This design was run with a modified .lib file in place of the original IHP SG13G2 PDK's. Gate delays, capacitances and power were changed (see the excerpt below), so these are not the results of the original IHP SG13G2. The PDK's .lef, .gds and wire RC files are unchanged.

--- config.mk ---
export PLATFORM = ihp-sg13g2
export DESIGN_NAME = column_frame_strobe_gen_flat
export DESIGN_NICKNAME = d
export VERILOG_FILES = /design/src/rtl/column_frame_strobe_gen_if.sv /design/src/rtl/column_frame_strobe_gen.sv /design/src/flat_wrapper.sv
export SDC_FILE = /design/constraint.sdc
export NUM_CORES = 1
export LEC_CHECK = 0
export ABC_AREA = 1
export BUFFER_PORTS_ARGS = -buffer_cell sg13g2_buf_2
export CORE_UTILIZATION = 60
export DETAILED_ROUTE_END_ITERATION = 16
export LIB_FILES = /design/modified/sg13g2_stdcell_typ_1p20V_25C.lib
export PLACE_DENSITY = 0.88
export SYNTH_ARGS = -nofsm -noshare
export SYNTH_HDL_FRONTEND = slang
export SYNTH_SLANG_ARGS = --single-unit
--- constraint.sdc ---
create_clock -name CLK -period 2.9 [get_ports CLK]
set_input_delay 0.58 -clock CLK [delete_from_list [all_inputs] [get_ports CLK]]
set_output_delay 0.58 -clock CLK [all_outputs]
set_load 0.05 [all_outputs]
--- src/rtl/column_frame_strobe_gen_if.sv ---
// Configuration word stream into a column frame loader: 32-bit word with valid/ready.
// master drives words, slave (the loader) returns ready.
interface column_frame_strobe_gen_if;
    logic [31:0] in_data;
    logic        in_valid;
    logic        in_ready;

    modport master (output in_data, output in_valid, input in_ready);
    modport slave  (input in_data, input in_valid, output in_ready);
endinterface

--- src/rtl/column_frame_strobe_gen.sv ---
// Column frame loader: header + NumberOfRows data words -> FrameData, one-hot FrameStrobe pulse.
// Latency: strobe fires at the edge accepting the last data word, for one cycle.
// Backpressure: in_ready = MODE except during the strobe cycle; FSG_HEADER_PARITY_EN adds odd header parity.
module column_frame_strobe_gen #(
    parameter int         MaxFramesPerCol = 20,
    parameter int         FrameBitsPerRow = 32,
    parameter int         NumberOfRows    = 16,
    parameter logic [7:0] COL_ID          = 8'd0
) (
    input  logic                                      CLK,
    input  logic                                      RST,
    input  logic                                      MODE,
    column_frame_strobe_gen_if.slave                  cfg,
    output logic [FrameBitsPerRow*NumberOfRows-1:0]   FrameData,
    output logic [MaxFramesPerCol-1:0]                FrameStrobe,
    output logic                                      busy,
    output logic                                      err
);

    localparam int CW = (NumberOfRows > 1) ? $clog2(NumberOfRows) : 1;

    localparam logic [1:0] S_IDLE   = 2'd0;
    localparam logic [1:0] S_LOAD   = 2'd1;
    localparam logic [1:0] S_SKIP   = 2'd2;
    localparam logic [1:0] S_STROBE = 2'd3;

    logic [1:0]    state;
    logic [CW-1:0] cnt;
    logic [4:0]    idx_q;
    logic          accept;
    logic          last_row;
    logic          hdr_col_ok;
    logic          hdr_idx_ok;
    logic          hdr_par_ok;

    assign cfg.in_ready = !RST && MODE && (state != S_STROBE);
    assign accept       = cfg.in_valid && cfg.in_ready;
    assign last_row     = (cnt == CW'(NumberOfRows - 1));
    assign hdr_col_ok   = (cfg.in_data[15:8] == COL_ID);
    assign hdr_idx_ok   = ($unsigned(32'(cfg.in_data[4:0])) < $unsigned(32'(MaxFramesPerCol)));
    assign busy         = (state != S_IDLE);

`ifdef FSG_HEADER_PARITY_EN
    // Whole header word, bit 31 included, must XOR to 1.
    assign hdr_par_ok = ^cfg.in_data;
`else
    assign hdr_par_ok = 1'b1;
`endif

    always_ff @(posedge CLK) begin
        if (RST) begin
            state       <= S_IDLE;
            cnt         <= '0;
            idx_q       <= '0;
            FrameData   <= '0;
            FrameStrobe <= '0;
            err         <= 1'b0;
        end else begin
            FrameStrobe <= '0;
            case (state)
                S_IDLE: begin
                    if (accept) begin
                        cnt <= '0;
                        // A parity failure is flagged even for frames aimed at other columns.
                        if (!hdr_par_ok) begin
                            err   <= 1'b1;
                            state <= S_SKIP;
                        end else if (!hdr_col_ok) begin
                            state <= S_SKIP;
                        end else if (!hdr_idx_ok) begin
                            err   <= 1'b1;
                            state <= S_SKIP;
                        end else begin
                            idx_q <= cfg.in_data[4:0];
                            state <= S_LOAD;
                        end
                    end
                end
                S_LOAD: begin
                    if (!MODE) begin
                        state <= S_IDLE;
                    end else if (accept) begin
                        for (int r = 0; r < NumberOfRows; r++) begin
                            if (cnt == CW'(r))
                                FrameData[r*FrameBitsPerRow +: FrameBitsPerRow] <= cfg.in_data;
                        end
                        cnt <= cnt + 1'b1;
                        if (last_row) begin
                            state <= S_STROBE;
                            for (int f = 0; f < MaxFramesPerCol; f++)
                                FrameStrobe[f] <= (idx_q == 5'(f));
                        end
                    end
                end
                S_SKIP: begin
                    if (!MODE) begin
                        state <= S_IDLE;
                    end else if (accept) begin
                        cnt <= cnt + 1'b1;
                        if (last_row)
                            state <= S_IDLE;
                    end
                end
                S_STROBE: state <= S_IDLE;
                default:  state <= S_IDLE;
            endcase
        end
    end

endmodule

--- src/flat_wrapper.sv ---
// flat-port wrapper written by rule: the top's interface ports become plain ports
module column_frame_strobe_gen_flat 
#(
    parameter int         MaxFramesPerCol = 20,
    parameter int         FrameBitsPerRow = 32,
    parameter int         NumberOfRows    = 16,
    parameter logic [7:0] COL_ID          = 8'd0
)
  (CLK, RST, MODE, FrameData, FrameStrobe, busy, err, cfg_in_data, cfg_in_valid, cfg_in_ready);
  column_frame_strobe_gen_if cfg_i ();
  input  logic CLK;
  input  logic RST;
  input  logic MODE;
  output logic [FrameBitsPerRow*NumberOfRows-1:0] FrameData;
  output logic [MaxFramesPerCol-1:0] FrameStrobe;
  output logic busy;
  output logic err;
  input wire logic [$bits(cfg_i.in_data)-1:0] cfg_in_data;
  input wire logic [$bits(cfg_i.in_valid)-1:0] cfg_in_valid;
  output wire logic [$bits(cfg_i.in_ready)-1:0] cfg_in_ready;
  assign cfg_i.in_data = cfg_in_data;
  assign cfg_i.in_valid = cfg_in_valid;
  assign cfg_in_ready = cfg_i.in_ready;
  column_frame_strobe_gen #(.MaxFramesPerCol(MaxFramesPerCol), .FrameBitsPerRow(FrameBitsPerRow), .NumberOfRows(NumberOfRows), .COL_ID(COL_ID)) u_core (.CLK(CLK), .RST(RST), .MODE(MODE), .cfg(cfg_i), .FrameData(FrameData), .FrameStrobe(FrameStrobe), .busy(busy), .err(err));
endmodule
--- ihp-sg13g2_excerpts/config.mk ---
# Some lines of ihp-sg13g2/config.mk
# A value set with ?= is a default, which the design's own settings replace.
export DONT_USE_CELLS += \
sg13g2_lgcp_1 \
sg13g2_sighold \
sg13g2_slgcp_1 \
sg13g2_dfrbp_2
export CORE_MARGIN ?= 17.5
export PLACE_DENSITY ?= 0.65
export MIN_ROUTING_LAYER    ?= Metal2
export MAX_ROUTING_LAYER    ?= Metal5
--- ihp-sg13g2_excerpts/tech.lef ---
# Some lines of ihp-sg13g2/lef/sg13g2_tech.lef
LAYER Metal1
  TYPE ROUTING ;
  DIRECTION HORIZONTAL ;
  PITCH 0.42 ;
  WIDTH 0.16 ;
END Metal1
LAYER Metal2
  TYPE ROUTING ;
  DIRECTION VERTICAL ;
  PITCH 0.48 ;
  WIDTH 0.20 ;
END Metal2
LAYER Metal3
  TYPE ROUTING ;
  DIRECTION HORIZONTAL ;
  PITCH 0.42 ;
  WIDTH 0.20 ;
END Metal3
LAYER Metal4
  TYPE ROUTING ;
  DIRECTION VERTICAL ;
  PITCH 0.48 ;
  WIDTH 0.20 ;
END Metal4
LAYER Metal5
  TYPE ROUTING ;
  DIRECTION HORIZONTAL ;
  PITCH 0.42 ;
  WIDTH 0.20 ;
END Metal5
# Some lines of ihp-sg13g2/lef/sg13g2_stdcell.lef
SITE CoreSite
  CLASS CORE ;
  SIZE 0.48 BY 3.78 ;
END CoreSite
--- ihp-sg13g2_excerpts/setRC.tcl ---
# Some lines of ihp-sg13g2/setRC.tcl
# Resistance in kohm and capacitance in pF, per um of wire. Final timing uses extracted values instead.
set_layer_rc -layer Metal2 -resistance 2.53519E-03 -capacitance 1.69121E-04
set_layer_rc -layer Metal3 -resistance 1.54329E-03 -capacitance 1.82832E-04
set_layer_rc -layer Metal4 -resistance 6.31424E-04 -capacitance 1.66454E-04
set_layer_rc -layer Metal5 -resistance 6.84051E-04 -capacitance 8.57431E-05
set_wire_rc -signal -resistance 2.07259E-03 -capacitance 1.73072E-04
set_wire_rc -clock -resistance 2.48603E-03 -capacitance 1.44812E-04
--- ihp-sg13g2_excerpts/modified/cells.lib ---
/* Modified .lib (not the original IHP SG13G2 values) */
/* An excerpt, not the whole library; the values are the modified ones that the flow read. It holds,
   for a selection of cell families, the type with the most instances after synthesis (run 1). It
   also covers part of the worst setup path after synthesis (run 1). Some of that path's arcs have
   their delay table, with only the index points near the path's slews and loads. The other tables
   are samples, cut to their first index points. Everything else is left out. */
/* /design/modified/sg13g2_stdcell_typ_1p20V_25C.lib (modified) */
library (sg13g2_stdcell_typ_1p20V_25C) {
  delay_model : table_lookup;
  capacitive_load_unit (1,pf);
  leakage_power_unit : "1pW";
  time_unit : "1ns";
  voltage_unit : "1V";
  input_threshold_pct_fall : 50;
  input_threshold_pct_rise : 50;
  nom_voltage : 1.2;
  output_threshold_pct_fall : 50;
  output_threshold_pct_rise : 50;
  slew_lower_threshold_pct_fall : 20;
  slew_lower_threshold_pct_rise : 20;
  slew_upper_threshold_pct_fall : 80;
  slew_upper_threshold_pct_rise : 80;
  power_lut_template (POWER_7x7ds1) {
    variable_1 : input_transition_time;
    variable_2 : total_output_net_capacitance;
  }
  lu_table_template (TIMING_DELAY_7x7ds1) {
    variable_1 : input_net_transition;
    variable_2 : total_output_net_capacitance;
  }
  power_lut_template (passive_POWER_7x1ds1) {
    variable_1 : input_transition_time;
  }
  cell (sg13g2_a21o_1) {
    area : 12.7008;
    cell_leakage_power : 243.776;
    pin (X) {
      direction : "output";
      function : "((A1*A2)+B1)";
      timing () {
        related_pin : "A1";
        timing_sense : positive_unate;
        timing_type : combinational;
        cell_rise (TIMING_DELAY_7x7ds1) {
          index_1 ("0.0186, 0.0966, 0.174");
          index_2 ("0.001, 0.0234, 0.039");
          values ( \
            "0.0977301, 0.183267, 0.236522", \
            "0.141138, 0.226825, 0.280056", \
            "0.171901, 0.258947, 0.312219" \
          );
        }
      }
    }
    pin (A1) {
      direction : "input";
      capacitance : 0.00307087;
    }
    pin (A2) {
      direction : "input";
      capacitance : 0.00317229;
    }
    pin (B1) {
      direction : "input";
      capacitance : 0.00297374;
    }
  }
  cell (sg13g2_and2_1) {
    area : 9.072;
    cell_leakage_power : 280.724;
    pin (X) {
      direction : "output";
      function : "(A*B)";
      timing () {
        related_pin : "A";
        timing_sense : positive_unate;
        timing_type : combinational;
        cell_rise (TIMING_DELAY_7x7ds1) {
          index_1 ("0.0186, 0.0966");
          index_2 ("0.001, 0.0234");
          values ( \
            "0.0762421, 0.155344", \
            "0.11326, 0.193482" \
          );
        }
      }
    }
    pin (A) {
      direction : "input";
      capacitance : 0.00233916;
    }
    pin (B) {
      direction : "input";
      capacitance : 0.00233323;
    }
  }
  cell (sg13g2_buf_1) {
    area : 7.2576;
    cell_leakage_power : 204.086;
    pin (X) {
      direction : "output";
      function : "A";
    }
    pin (A) {
      direction : "input";
      capacitance : 0.0027387;
    }
  }
  cell (sg13g2_buf_2) {
    area : 9.072;
    pin (X) {
      direction : "output";
      function : "A";
      timing () {
        related_pin : "A";
        timing_sense : positive_unate;
        timing_type : combinational;
        cell_rise (TIMING_DELAY_7x7ds1) {
          index_1 ("0.0186, 0.0966");
          index_2 ("0.001, 0.0468, 0.078");
          values ( \
            "0.0437333, 0.0984376, 0.132574", \
            "0.0729366, 0.128484, 0.162583" \
          );
        }
      }
    }
    pin (A) {
      direction : "input";
      capacitance : 0.0031693;
    }
  }
  cell (sg13g2_buf_8) {
    area : 23.5872;
    pin (X) {
      direction : "output";
      function : "A";
      timing () {
        related_pin : "A";
        timing_sense : positive_unate;
        timing_type : combinational;
        cell_rise (TIMING_DELAY_7x7ds1) {
          index_1 ("0.0186, 0.0966, 0.174");
          index_2 ("0.001, 0.1872");
          values ( \
            "0.0435789, 0.100395", \
            "0.0730692, 0.130802", \
            "0.0922553, 0.15152" \
          );
        }
      }
    }
    pin (A) {
      direction : "input";
      capacitance : 0.0103646;
    }
  }
  cell (sg13g2_dfrbpq_1) {
    area : 48.9888;
    cell_leakage_power : 862.772;
    pin (Q) {
      direction : "output";
      function : "IQ";
      timing () {
        related_pin : "CLK";
        timing_sense : non_unate;
        timing_type : rising_edge;
        cell_rise (TIMING_DELAY_7x7ds1) {
          index_1 ("0.0186, 0.0966");
          index_2 ("0.001, 0.0234, 0.039");
          values ( \
            "0.128176, 0.181676, 0.217195", \
            "0.158984, 0.212956, 0.24857" \
          );
        }
      }
    }
    pin (CLK) {
      direction : "input";
      capacitance : 0.00312974;
      internal_power () {
        rise_power (passive_POWER_7x1ds1) {
          index_1 ("0.0186, 0.0966, 0.174");
          values ( \
            "0.0133666, 0.0128992, 0.0129311" \
          );
        }
      }
    }
    pin (D) {
      direction : "input";
      capacitance : 0.00160417;
    }
    pin (RESET_B) {
      direction : "input";
      capacitance : 0.00574793;
    }
    ff (IQ,IQN) {
      clear : "RESET_B'";
      clocked_on : "CLK";
      next_state : "D";
    }
  }
  cell (sg13g2_inv_1) {
    area : 5.4432;
    cell_leakage_power : 89.4645;
    pin (Y) {
      direction : "output";
      function : "!(A)";
    }
    pin (A) {
      direction : "input";
      capacitance : 0.00286745;
    }
  }
  cell (sg13g2_inv_2) {
    area : 7.2576;
    pin (Y) {
      direction : "output";
      function : "!(A)";
      timing () {
        related_pin : "A";
        timing_sense : negative_unate;
        timing_type : combinational;
        cell_rise (TIMING_DELAY_7x7ds1) {
          index_1 ("0.0186, 0.0966");
          index_2 ("0.001, 0.0468, 0.078, 0.1296");
          values ( \
            "0.0175242, 0.0826161, 0.124998, 0.195012", \
            "0.0329902, 0.124182, 0.168263, 0.238572" \
          );
        }
      }
    }
    pin (A) {
      direction : "input";
      capacitance : 0.00567488;
    }
  }
  cell (sg13g2_nand2_1) {
    area : 7.2576;
    cell_leakage_power : 141.367;
    pin (Y) {
      direction : "output";
      function : "!(A*B)";
      internal_power () {
        related_pin : "B";
        rise_power (POWER_7x7ds1) {
          index_1 ("0.0186, 0.0966");
          index_2 ("0.001, 0.0234");
          values ( \
            "0.00322249, 0.00346623", \
            "0.00297048, 0.00324134" \
          );
        }
      }
    }
    pin (A) {
      direction : "input";
      capacitance : 0.00375171;
    }
    pin (B) {
      direction : "input";
      capacitance : 0.00387156;
    }
  }
  cell (sg13g2_nand2_2) {
    area : 10.8864;
    pin (Y) {
      direction : "output";
      function : "!(A*B)";
      timing () {
        related_pin : "A";
        timing_sense : negative_unate;
        timing_type : combinational;
        cell_fall (TIMING_DELAY_7x7ds1) {
          index_1 ("0.0966, 0.174");
          index_2 ("0.001, 0.0468");
          values ( \
            "0.046231, 0.161391", \
            "0.0574364, 0.195551" \
          );
        }
      }
    }
    pin (A) {
      direction : "input";
      capacitance : 0.00726911;
    }
    pin (B) {
      direction : "input";
      capacitance : 0.00742707;
    }
  }
  cell (sg13g2_nand3_1) {
    area : 9.072;
    pin (Y) {
      direction : "output";
      function : "!(A*B*C)";
      timing () {
        related_pin : "C";
        timing_sense : negative_unate;
        timing_type : combinational;
        cell_fall (TIMING_DELAY_7x7ds1) {
          index_1 ("0.0186, 0.0966");
          index_2 ("0.001, 0.0234");
          values ( \
            "0.0542935, 0.182887", \
            "0.0787483, 0.212575" \
          );
        }
      }
    }
    pin (A) {
      direction : "input";
      capacitance : 0.0037437;
    }
    pin (B) {
      direction : "input";
      capacitance : 0.00391234;
    }
    pin (C) {
      direction : "input";
      capacitance : 0.00387292;
    }
  }
  cell (sg13g2_nor2_1) {
    area : 7.2576;
    cell_leakage_power : 208.967;
    pin (Y) {
      direction : "output";
      function : "!(A+B)";
      timing () {
        related_pin : "B";
        timing_sense : negative_unate;
        timing_type : combinational;
        cell_rise (TIMING_DELAY_7x7ds1) {
          index_1 ("0.0186, 0.0966, 0.174");
          index_2 ("0.001, 0.0234");
          values ( \
            "0.0375703, 0.177957", \
            "0.0618174, 0.215379", \
            "0.0749147, 0.250636" \
          );
        }
      }
      internal_power () {
        related_pin : "B";
        rise_power (POWER_7x7ds1) {
          index_1 ("0.0186, 0.0966, 0.174");
          index_2 ("0.001, 0.0234");
          values ( \
            "0.00429406, 0.00509722", \
            "0.0041337, 0.0046103", \
            "0.00442992, 0.00456778" \
          );
        }
      }
    }
    pin (A) {
      direction : "input";
      capacitance : 0.00392248;
    }
    pin (B) {
      direction : "input";
      capacitance : 0.00376559;
    }
  }
  cell (sg13g2_o21ai_1) {
    area : 9.072;
    cell_leakage_power : 271.01;
    pin (Y) {
      direction : "output";
      function : "!((A1+A2)*B1)";
      timing () {
        related_pin : "A1";
        timing_sense : negative_unate;
        timing_type : combinational;
        cell_rise (TIMING_DELAY_7x7ds1) {
          index_1 ("0.0186, 0.0966, 0.174");
          index_2 ("0.001, 0.0234, 0.039");
          values ( \
            "0.0695152, 0.232572, 0.344223", \
            "0.0991622, 0.266273, 0.378219", \
            "0.118439, 0.295116, 0.407471" \
          );
        }
      }
    }
    pin (A1) {
      direction : "input";
      capacitance : 0.00414701;
    }
    pin (A2) {
      direction : "input";
      capacitance : 0.00410894;
    }
    pin (B1) {
      direction : "input";
      capacitance : 0.00394784;
    }
  }
  cell (sg13g2_tiehi) {
    area : 7.2576;
    cell_leakage_power : 138.778;
    pin (L_HI) {
      direction : "output";
      function : "1";
    }
  }
}
Results with the modified .lib:
---- Word level (Yosys, flattened, before mapping) ----
Cells that the tools add are included.
Widths: inputs -> output; s select.
word-level totals
  output and inout port bits .............. 535
  logic and storage cells ................. 119
  register bits ........................... 544
operators by class
  order comparisons ....................... 1
  add/sub/neg operators ................... 1
  muxes and demuxes ....................... 14
  bitwise gates (word level) .............. 5
  reductions and logical operators ........ 32
  eq/ne operators ......................... 45
operator list
  cell                 number
  $reduce_and 4->1     19
  $eq 5x4->1 const B   8
  $eq 4x4->1 const B   8
  $eq 5x3->1 const B   4
  $eq 5x5->1 const B   4
  $mux 2               9
  $eq 4x3->1 const B   4
  $mux 4               3
  $ne 3x2->1 const B   4
  $eq 5x2->1 const B   2
  $eq 4x2->1 const B   2
  $logic_not 8->1      1
  $pmux 2 s4           1
  $pmux 4 s2           1
  $ne 2x1->1 const B   3
  $eq 5x1->1 const B   1
  $logic_not 5->1      1
  $lt 5x5->1 const B   1
  $not 1->1            5
  $reduce_and 5->1     1
  $reduce_or 5->1      1
  $add 4x1->4 const B  1
  $eq 2x2->1 const B   2
  $eq 4x1->1 const B   1
  other kinds (8)      11

---- Longest topological paths before layout ----
Gate-level depths: netlist (run 1).
  depth after elaboration ................. 7
  gate-level depth with buffers ........... 12

---- Least setup slack after synthesis (run 1) ----
Ideal clock, no wire load.
  path kind ............................... input to register
  start ................................... in RST
  end ..................................... reg u_core.FrameData[481]
  path slack .............................. 1.312 ns
  setup time .............................. 0.101 ns
  arrival ................................. 1.487 ns
  cell stages on the path ................. 12
  data required time ...................... 2.799 ns
  path buffers ............................ 4
  cells stage by stage .................... inv_2 -> nand3_1 -> inv_2 -> nand2_2 -> buf_4 -> nor2_2 -> buf_8 -> and2_1 -> buf_2 -> buf_4 -> nor2_1 -> nor2_1
between the ends
  longest elaborated chain between the ends .. 5
ends and longest elaborated chain
  what                               line                           source
  from (decl)                        flat_wrapper.sv:12             input logic RST;
  $logic_not 1->1                    column_frame_strobe_gen.sv:36  assign cfg.in_ready = !RST && MODE && (state != S_STROBE);
  $logic_and 1x1->1 (2 in series)    column_frame_strobe_gen.sv:36
  net cfg_in_ready                   flat_wrapper.sv:20             output wire logic [$bits(cfg_i.in_ready)-1:0] cfg_in_ready;
  $logic_and 1x1->1                  column_frame_strobe_gen.sv:37  assign accept = cfg.in_valid && cfg.in_ready;
  $reduce_and 4->1 (no source line)  -
  to (signal, indexed assignment)    column_frame_strobe_gen.sv:85  FrameData[r*FrameBitsPerRow +: FrameBitsPerRow] <= cfg.in_data;
  to (decl)                          column_frame_strobe_gen.sv:14  output logic [FrameBitsPerRow*NumberOfRows-1:0] FrameData,
The timed path passes the listed nets, and every way through them passes these cells.
A chain may end at the register's enable or synchronous reset.

---- Worst setup path after layout (run 1) ----
  start ................................... in MODE
  end ..................................... reg u_core.FrameData[412]
between the ends
  longest elaborated chain between the ends .. 4
ends and longest elaborated chain
  what                                 line                           source
  from (decl)                          flat_wrapper.sv:13             input logic MODE;
  $logic_and 1x1->1 (2 in series)      column_frame_strobe_gen.sv:36
  $logic_and 1x1->1                    column_frame_strobe_gen.sv:37
  $reduce_and 4->1 (no source line) *  -
Mark *: on every way between the ends. The rest lies on a longest branch, timed or not.

---- The excerpt's cells in the synthesized netlist (run 1) ----
cells by type
  cell type         number  total area (um^2)
  nor2_1            1,056   7,664.0
  dfrbpq_1          544     26,649.9
  nand2_1           537     3,897.3
  nand3_1           523     4,744.7
  buf_1             116     841.9
  buf_2             110     997.9
  inv_1             45      244.9
  buf_8             42      990.7
  and2_1            16      145.2
  o21ai_1           8       72.6
  nand2_2           4       43.5
  inv_2             2       14.5
  a21o_1            1       12.7
  tiehi             1       7.3
  other types (10)  52      678.6
  all cells         3,057   47,005.7

---- Cell delays on the worst setup path before layout (run 1) ----
Ideal clock, no wire load.
launch
  path kind ............................... input to register
  input arrival ........................... 0.5800 ns
arc by arc
  cell type  arc     transitions   input slew (ns)  load (pF)  cell delay (ns)  arrival at the output (ns)
  inv_2      A -> Y  fall -> rise  0.0000           0.0068     0.0213           0.6013
  nand3_1    C -> Y  rise -> fall  0.0176           0.0092     0.1013           0.7026
  inv_2      A -> Y  fall -> rise  0.0960           0.0574     0.1388           0.8414
  nand2_2    A -> Y  rise -> fall  0.1264           0.0043     0.0594           0.9009
  buf_4      A -> X  fall -> fall  0.0422           0.0334     0.0751           0.9760
  nor2_2     B -> Y  fall -> rise  0.0316           0.0105     0.0684           1.0444
  buf_8      A -> X  rise -> rise  0.0699           0.0642     0.0824           1.1268
  and2_1     A -> X  rise -> rise  0.0365           0.0032     0.0926           1.2194
  buf_2      A -> X  rise -> rise  0.0321           0.0291     0.0825           1.3019
  buf_4      A -> X  rise -> rise  0.0546           0.0386     0.0944           1.3963
  nor2_1     B -> Y  rise -> fall  0.0436           0.0037     0.0380           1.4343
  nor2_1     B -> Y  fall -> rise  0.0554           0.0016     0.0529           1.4872
end of the path
  arrival ................................. 1.4872 ns
  data required time ...................... 2.7992 ns
  path slack .............................. 1.3121 ns

Results with the modified .lib:
==> impl_metrics.py, run 1 <==
metrics = {
    "sta": {
        "min_period_ps": 2150,
        "final_max_slew_viol_count": 0,
        "fin_skew_ps": 33.4,
        "fmax_mhz": 464,
        "rsz0062_at_grt": "no",
        "hold_viol": 0,
        "period_share": 0.743,
        "tns_ps": 0,
        "maxSlewHeadroom": 0.772,
        "worst_pin_slew_ps": 572,
        "drv_fanout": 1,
        "setup_viol": 0,
    },
    "pwr": {
        "leakage_uw": 3.09,
        "p_total_uw": 21300,
        "vdd_drop_max_mv": 5.34,
        "power.density_nw_per_um2": 354,
    },
    "clock_network": {
        "holdBufCountCts": 0,
        "cts.clk_slew.worst_paths_ps": 20,
        "numCtsBuffers": 85,
        "clock-sinks": 544,
        "insertion_delay_ps": 290,
        "cts_buffer_depth": 3,
        "tritoncts": "done",
        "cts_resized": 0,
        "root_buffer": "buf_16",
        "htree_num_levels": 4,
        "postCtsSetupBuffers": 0,
    },
    "floorplan": {
        "core_area_um2": 77100,
        "taps": 0,
        "start_util": 0.610,
        "ios": 571,
        "die_y_um": 315,
        "dieArea_um2": 99200,
        "die_w_um": 315,
        "rows": 73,
    },
    "drt": {
        "routed_via_density": 5.70,
        "wire_per_inst_um": 30.1,
        "postRouteAntennaNets": 0,
        "route.metal4.wl_um": 9460,
        "wl_metal3_um": 57700,
        "dr.pass1.iters": 5,
        "wl_metal2_um": 64300,
        "num_vias": 25000,
        "wl_um": 132000,
        "drt_drc_violations_left": 0,
        "drt_iter0_drc": 2235,
    },
    "worst_setup_path": {
        "cp_slowest_cell": "nor2b_1",
        "path_cells": "buf_2, nand3_1, nor2b_1, and2_1, buf_1, buf_1, nor2_1, nor2_1",
        "crit_family": "simple AND/OR/NAND/NOR gates",
        "cp_max_fo": 8,
        "critPathKind": "input pin to flip-flop",
        "crit_buf_inv": 3,
        "crit_path_end_kind": "flip-flop",
        "slowest_delay_ps": 450,
        "critPathLaunchType": "input pin",
        "crit_required_ps": 3040,
        "worstPathArrival_ps": 2300,
    },
    "synth": {
        "synthDistinctLibCells": 24,
        "syn_area_per_cell_um2": 15.4,
        "synth_seq_area_share": 0.567,
        "yosys.area.top_type": "dfrbpq_1",
        "synth_seq_cells": 544,
        "synth_flop_cell": "dfrbpq_1",
        "netlist_instances": 3057,
        "yosysMostFrequentCell": "nor2_1",
        "yosys-top-cells-area": "dfrbpq_1 57%, nor2_1 16%, nand3_1 10%",
        "ys_top_cells_by_count": "1056 x nor2_1, 544 x dfrbpq_1, 537 x nand2_1, 523 x nand3_1, 116 x buf_1",
        "yosysWarnings": 1,
        "synth_area_um2": 47000,
        "netlist.area_leader.share": 0.567,
    },
    "global_route": {
        "grt_pass1_vias": 24200,
        "overflow": 0,
        "grt_use_total": 0.169,
        "grt_max_degree": 17,
        "antenna_found_initial": 0,
        "grt_pass1_wl_um": 191000,
    },
    "placement": {
        "gp_congestion": 0.591,
        "dp_hpwl_um": 102000,
        "io_buffers": 570,
    },
    "outcome": {
        "violations": "fanout limit",
        "outcome": "finished with violations",
    },
    "job": {
        "max_cap_violations": 0,
    },
    "cells_and_area": {
        "diodes": 0,
        "drive_gt1_frac": 0.157,
        "syn_to_final_growth_pct": 28.3,
        "final_core_util": 0.782,
        "final_nets": 4412,
    },
    "hold_path": {
        "worstHoldPathType": "flip-flop to flip-flop",
    },
}
## area by class of cell
| class | count | area [µm²] |
|---|---|---|
| Inverter | 47 | 259 |
| Sequential cell | 544 | 26600 |
| Clock buffer | 97 | 4400 |
| Tie cell | 544 | 3950 |
| Fill cell | 3139 | 16800 |
| Multi-Input combinational cell | 2176 | 16900 |
| Timing Repair Buffer | 978 | 8160 |
## worst register-to-register path, stage by stage (launching register included)
cell	delay, ps
dfrbpq_1	180
inv_1	50
nand3_1	230
nor2b_1	450
and2_1	420
buf_1	200
buf_1	190
nor2_1	80
nor2_1	90
## through the flow
step	setup slack, ps	std cells	instance area, µm²	hold slack, ps
after floorplan	1310	3600	50900	274
after global placement	536	4288	55900	266
after detailed placement	516	4289	55900	271
after CTS	805	4386	60300	274
after global routing	653	4386	60300	286
final	745	4386	60300	278
## worst paths after layout
check                         from               endpoint  slack [ps]  depth (start not counted)
min reg2reg  u_core.FrameData[344]  u_core.FrameData[344]         280                          2
max reg2reg        u_core.state[1]  u_core.FrameData[412]         890                          8
max                           MODE  u_core.FrameData[412]         750                          8
min          u_core.FrameData[344]  u_core.FrameData[344]         280                          2
## routing by layer
metal   vias up  share of wire  global-route usage
Metal1    12100              -                   -
Metal2    11600           0.49               0.415
Metal3     1195           0.44               0.263
Metal4       35          0.072              0.0126
Metal5        -         0.0025            0.000663
## power by group
part,switching [µW],total (µW),internal [µW]
Clock,2650,8250,5590
Combinational,545,737,192
Sequential,11.3,12400,12300
Total,3210,21300,18100
## cells in the final DEF, fill, tap and decap left out, types with 2 or more instances in the layout
cell type,instances
nor2_1,1056
buf_2,584
dfrbpq_1,544
tiehi,544
nand2_1,537
nand3_1,523
buf_1,394
buf_16,97
inv_1,45
and2_1,16
nor2b_1,11
nand4_1,9
o21ai_1,8
nand2_2,4
nor3_1,4
nor2_2,2
inv_2,2
nand3b_1,2
## kinds of logic after synthesis
logic type | share of synthesized area
flip-flops | 0.567
AND/OR/NAND/NOR | 0.357
other | 0.000154
buffers and inverters | 0.0735
AO/OA/AOI/OAI | 0.00201
## registers in the layout, indices dropped and copies added, names as in the netlist
name and flops:
u_core.idx_q 5, u_core.err 1, u_core.state 2, u_core.cnt 4, u_core.FrameStrobe 20, u_core.FrameData 512
Note: power is estimated with default switching activity, not from simulation.
==> run 2: changes to the inputs <==
Settings changed: CORE_UTILIZATION 60 to 55, PLACE_DENSITY 0.88 to 0.82.
Clock period 2.9 ns to 2.2 ns, I/O delays scaled along.
Results with the modified .lib:
==> run 2 against run 1 <==
Net effect:
- largest power group unchanged
- critical endpoint is now u_core.FrameData[506]
- cell area increased by 0.50%
- clock skew decreased by 28 ps
- register-to-register slack got worse by 410 ps
- flip-flop and latch count unchanged
- final cell count increased by 0.52%
- sequential share of layout area decreased by 0.22 points
- the flow still finishes with violations (fanout limit)
- critical path type unchanged
- largest cell class unchanged
- critical path depth increased by 4
==> impl_metrics.py, run 2 (synthesized netlist as in run 1, its figures left out) <==
metrics = {
    "worst_setup_path": {
        "crit_buf_inv": 6,
        "crit_required_ps": 2360,
        "cp_max_fo": 8,
        "path_cells": "buf_2, inv_2, nand3_1, inv_2, nand2_2, nor2_2, buf_2, and2_1, buf_1, buf_1, nor2_1, nor2_1",
        "worstPathArrival_ps": 1940,
        "crit_family": "simple AND/OR/NAND/NOR gates",
        "critPathLaunchType": "input pin",
        "crit_path_end_kind": "flip-flop",
        "cp_slowest_cell": "nor2_2",
        "slowest_delay_ps": 230,
        "critPathKind": "input pin to flip-flop",
    },
    "drt": {
        "postRouteAntennaNets": 0,
        "dr.pass1.iters": 5,
        "wire_per_inst_um": 29.7,
        "drt_iter0_drc": 1916,
        "num_vias": 24300,
        "routed_via_density": 5.52,
        "drt_drc_violations_left": 0,
        "wl_um": 131000,
    },
    "sta": {
        "fmax_mhz": 562,
        "rsz0062_at_grt": "no",
        "tns_ps": 0,
        "hold_viol": 0,
        "maxSlewHeadroom": 0.818,
        "drv_fanout": 1,
        "setup_viol": 0,
        "period_share": 0.809,
        "final_max_slew_viol_count": 0,
        "fin_skew_ps": 4.95,
        "worst_pin_slew_ps": 457,
        "min_period_ps": 1780,
    },
    "floorplan": {
        "start_util": 0.561,
        "core_area_um2": 83800,
        "die_w_um": 327,
        "die_y_um": 327,
        "ios": 571,
        "dieArea_um2": 107000,
        "taps": 0,
        "rows": 76,
    },
    "cells_and_area": {
        "final_core_util": 0.723,
        "diodes": 0,
        "final_nets": 4435,
        "layout_commonest_cell": "nor2_1",
        "multi_input_area_um2": 16900,
        "drive_gt1_frac": 0.161,
        "mostFrequentLayoutCells": "1056 x nor2_1, 597 x buf_2, 544 x dfrbpq_1, 544 x tiehi, 537 x nand2_1",
        "top_regs": "u_core.FrameData (512), u_core.FrameStrobe (20), u_core.idx_q (5)",
        "syn_to_final_growth_pct": 28.9,
        "largest_register": "u_core.FrameData",
        "largest_register_ffs": 512,
        "regArea_um2": 26600,
        "nFillCells": 3842,
    },
    "clock_network": {
        "root_buffer": "buf_16",
        "tritoncts": "done",
        "insertion_delay_ps": 260,
        "cts_resized": 0,
        "numCtsBuffers": 85,
        "htree_num_levels": 4,
        "clock-sinks": 544,
        "cts.clk_slew.worst_paths_ps": 20,
        "cts_buffer_depth": 3,
        "holdBufCountCts": 0,
        "postCtsSetupBuffers": 0,
    },
    "outcome": {
        "outcome": "finished with violations",
        "violations": "fanout limit",
    },
    "pwr": {
        "vdd_drop_max_mv": 13.4,
        "leakage_uw": 3.97,
        "power.density_nw_per_um2": 464,
        "p_total_uw": 28100,
    },
    "global_route": {
        "grt_max_degree": 17,
        "grt_pass1_vias": 23700,
        "grt_pass1_wl_um": 187000,
        "overflow": 0,
        "grt_use_total": 0.154,
        "antenna_found_initial": 0,
    },
    "job": {
        "max_cap_violations": 0,
    },
    "hold_path": {
        "worstHoldPathType": "flip-flop to flip-flop",
    },
    "placement": {
        "gp_congestion": 0.589,
        "dp_hpwl_um": 103000,
        "io_buffers": 570,
    },
}
[run 2: worst paths after layout]
check / slack, ps / endpoint / cells past startpoint / startpoint
setup / recovery: 420 / u_core.FrameData[506] / 12 / RST
hold / removal: 280 / u_core.FrameData[260] / 2 / u_core.FrameData[260]
setup reg to reg: 480 / u_core.FrameData[472] / 8 / u_core.state[0]
hold reg to reg: 280 / u_core.FrameData[260] / 2 / u_core.FrameData[260]
[run 2: cell type report]
type,instances,area share
Multi-Input combinational cell,2176,0.279
Timing Repair Buffer,1001,0.140
Inverter,47,0.00428
Sequential cell,544,0.440
Clock buffer,97,0.0726
Tie cell,544,0.0651
[run 2: routing by layer]
layer / wire [µm] / track usage / part of all wire / vias up
Metal1: - / - / - / 12200
Metal2: 64000 / 0.367 / 0.49 / 11200
Metal3: 59000 / 0.249 / 0.45 / 895
Metal4: 7380 / 0.0105 / 0.056 / 41
Metal5: 524 / 0.00122 / 0.0040 / -
[run 2: per-stage QoR]
| stage | instances | setup slack, ps | instance area [µm²] | hold WS, ps |
|---|---|---|---|---|
| after floorplan | 3600 | 752 | 50900 | 274 |
| after global placement | 4312 | 255 | 56200 | 271 |
| after detailed placement | 4312 | 194 | 56200 | 274 |
| after CTS | 4409 | 495 | 60600 | 254 |
| after global routing | 4409 | 333 | 60600 | 251 |
| final | 4409 | 420 | 60600 | 279 |
[run 2: report_power, final]
group	switching [µW]	total, µW	internal (µW)
combinational	720	975	254
sequential	14.3	16300	16300
clock	3480	10900	7370
[run 2: tightest hold or removal path, cell delays in order, from the launching register on]
cell and delay, ps:
dfrbpq_1 140, nor2_1 70, nor2_1 40
==> run 3: changes to the inputs <==
Clock period 2.2 ns to 1.85 ns, I/O delays scaled along.
Results with the modified .lib:
==> run 3 against run 2 <==
Net effect:
- the flow still finishes with violations (fanout limit)
- register-to-register slack lost 270 ps
- combinational power up 20%
- largest cell class unchanged
- cell area rose by 0.89%
- via count hardly changed
- routed wire length is 0.53% higher
- setup slack worse by 210 ps
- global-route usage up 0.18 points
- power is 19% higher
- hold slack worse by 37 ps
- die area stayed put
==> impl_metrics.py, run 3 (synthesized netlist as in run 1, its figures left out) <==
metrics = {
    "outcome": {
        "outcome": "finished with violations",
        "violations": "fanout limit",
    },
    "pwr": {
        "swShare": 0.149,
        "power.density_nw_per_um2": 547,
        "pwr-share-clk": 0.385,
        "vdd_drop_max_mv": 13.9,
        "p_sw_uw": 4970,
        "p_int_uw": 28400,
        "leakage_uw": 3.91,
        "pwr-share-comb": 0.035,
        "p_seq_frac": 0.580,
    },
    "sta": {
        "min_period_ps": 1640,
        "period_share": 0.885,
        "drv_fanout": 1,
        "final_max_slew_viol_count": 0,
        "hold_viol": 0,
        "fin_skew_ps": 6.37,
        "setup_slack_ps": 213,
        "worst_pin_slew_ps": 442,
        "maxSlewHeadroom": 0.824,
        "fmax_mhz": 611,
        "tns_ps": 0,
        "rsz0062_at_grt": "no",
        "setup_viol": 0,
    },
    "global_route": {
        "overflow": 0,
        "grt_max_degree": 17,
        "grt_pass1_wl_um": 189000,
        "grt_use_total": 0.156,
        "antenna_found_initial": 0,
        "grt_pass1_vias": 23900,
    },
    "cells_and_area": {
        "fin_cells": 4435,
        "largest_register_ffs": 512,
        "mostFrequentLayoutCells": "1056 x nor2_1, 631 x buf_2, 544 x dfrbpq_1, 544 x tiehi, 537 x nand2_1",
        "top_regs": "u_core.FrameData (512), u_core.FrameStrobe (20), u_core.idx_q (5)",
        "layout_commonest_cell": "nor2_1",
        "diodes": 0,
        "drive_gt1_frac": 0.173,
        "final_nets": 4461,
        "largest_register": "u_core.FrameData",
        "final_area_um2": 61100,
        "syn_to_final_growth_pct": 30.1,
    },
    "drt": {
        "route.metal4.wl_um": 7570,
        "drt_drc_violations_left": 0,
        "dr.pass1.iters": 5,
        "wl_metal2_um": 64700,
        "wl_um": 132000,
        "routed_via_density": 5.49,
        "drt_iter0_drc": 1676,
        "wire_per_inst_um": 29.7,
        "wl_metal3_um": 59100,
        "postRouteAntennaNets": 0,
        "num_vias": 24400,
    },
    "placement": {
        "gp_congestion": 0.591,
        "placed_cell_area_um2": 56700,
        "post-place-ws_ps": 60.8,
        "io_buffers": 570,
        "placed_cells": 4338,
        "dp_hpwl_um": 104000,
    },
    "worst_setup_path": {
        "cp_max_fo": 8,
        "critPathKind": "flip-flop to flip-flop",
        "worstPathArrival_ps": 1790,
        "crit_required_ps": 2000,
        "critPathLaunchType": "flip-flop",
        "crit_path_end_kind": "flip-flop",
    },
    "clock_network": {
        "htree_num_levels": 4,
        "numCtsBuffers": 85,
        "postCtsSetupBuffers": 0,
        "cts_resized": 0,
        "clock-sinks": 544,
        "insertion_delay_ps": 260,
        "cts_buffer_depth": 3,
        "cts.clk_slew.worst_paths_ps": 20,
        "root_buffer": "buf_16",
        "holdBufCountCts": 0,
        "tritoncts": "done",
    },
    "floorplan": {
        "ios": 571,
        "dieArea_um2": 107000,
        "die_w_um": 327,
        "start_util": 0.561,
        "rows": 76,
        "die_y_um": 327,
        "taps": 0,
        "core_area_um2": 83800,
    },
    "job": {
        "max_cap_violations": 0,
    },
    "hold_path": {
        "worstHoldPathType": "input pin to flip-flop",
    },
}
run 3: final timing paths:
path / from / endpoint / slack (ps) / depth (start not counted)
worst max-delay path: u_core.state[0] / u_core.FrameData[259] / 210 / 8
worst min-delay path: RST / u_core.cnt[3] / 240 / 2
worst max register to register: u_core.state[0] / u_core.FrameData[259] / 210 / 8
worst min register to register: u_core.FrameData[211] / u_core.FrameData[211] / 280 / 2
run 3: area by class of cell:
| type | instances | area [µm²] |
|---|---|---|
| flip-flops and latches | 544 | 26600 |
| fillers | 3817 | 22700 |
| multi-input cells | 2176 | 16900 |
| repair buffers | 1027 | 9000 |
| clock buffers | 97 | 4400 |
| tie cells | 544 | 3950 |
| inverters | 47 | 259 |
run 3: power groups by stage:
stage	clock network [µW]	logic (µW)	registers (µW)
after floorplan	0	750	19500
after global placement	0	1110	19500
after detailed placement	0	1120	19500
after CTS	12800	1130	19400
after global routing	13300	1270	19400
final	12900	1170	19400
run 3: critical path, cell delays in order, from the launching register on:
cell	delay, ps
dfrbpq_1	190
nand3_1	270
nor2b_1	160
buf_1	210
and2_1	180
buf_2	140
buf_1	180
nor2_1	100
nor2_1	90
run 3: routing by layer:
layer   GRT usage  part of all wire  up-vias
Metal3      0.250              0.45      945
Metal1          -                 -    12200
Metal4    0.00939             0.058       20
Metal5   0.000928            0.0026        -
Metal2      0.376              0.49    11200
run 3: through the flow:
step | hold WS, ps | util | power (µW)
5_1_grt | 187 | 0.729 | 33900
3_5_place_dp | 274 | 0.677 | 20600
2_1_floorplan | 274 | - | 20300
6_report | 243 | 0.729 | 33400
3_3_place_gp | 271 | 0.677 | 20600
4_1_cts | 181 | 0.729 | 33300
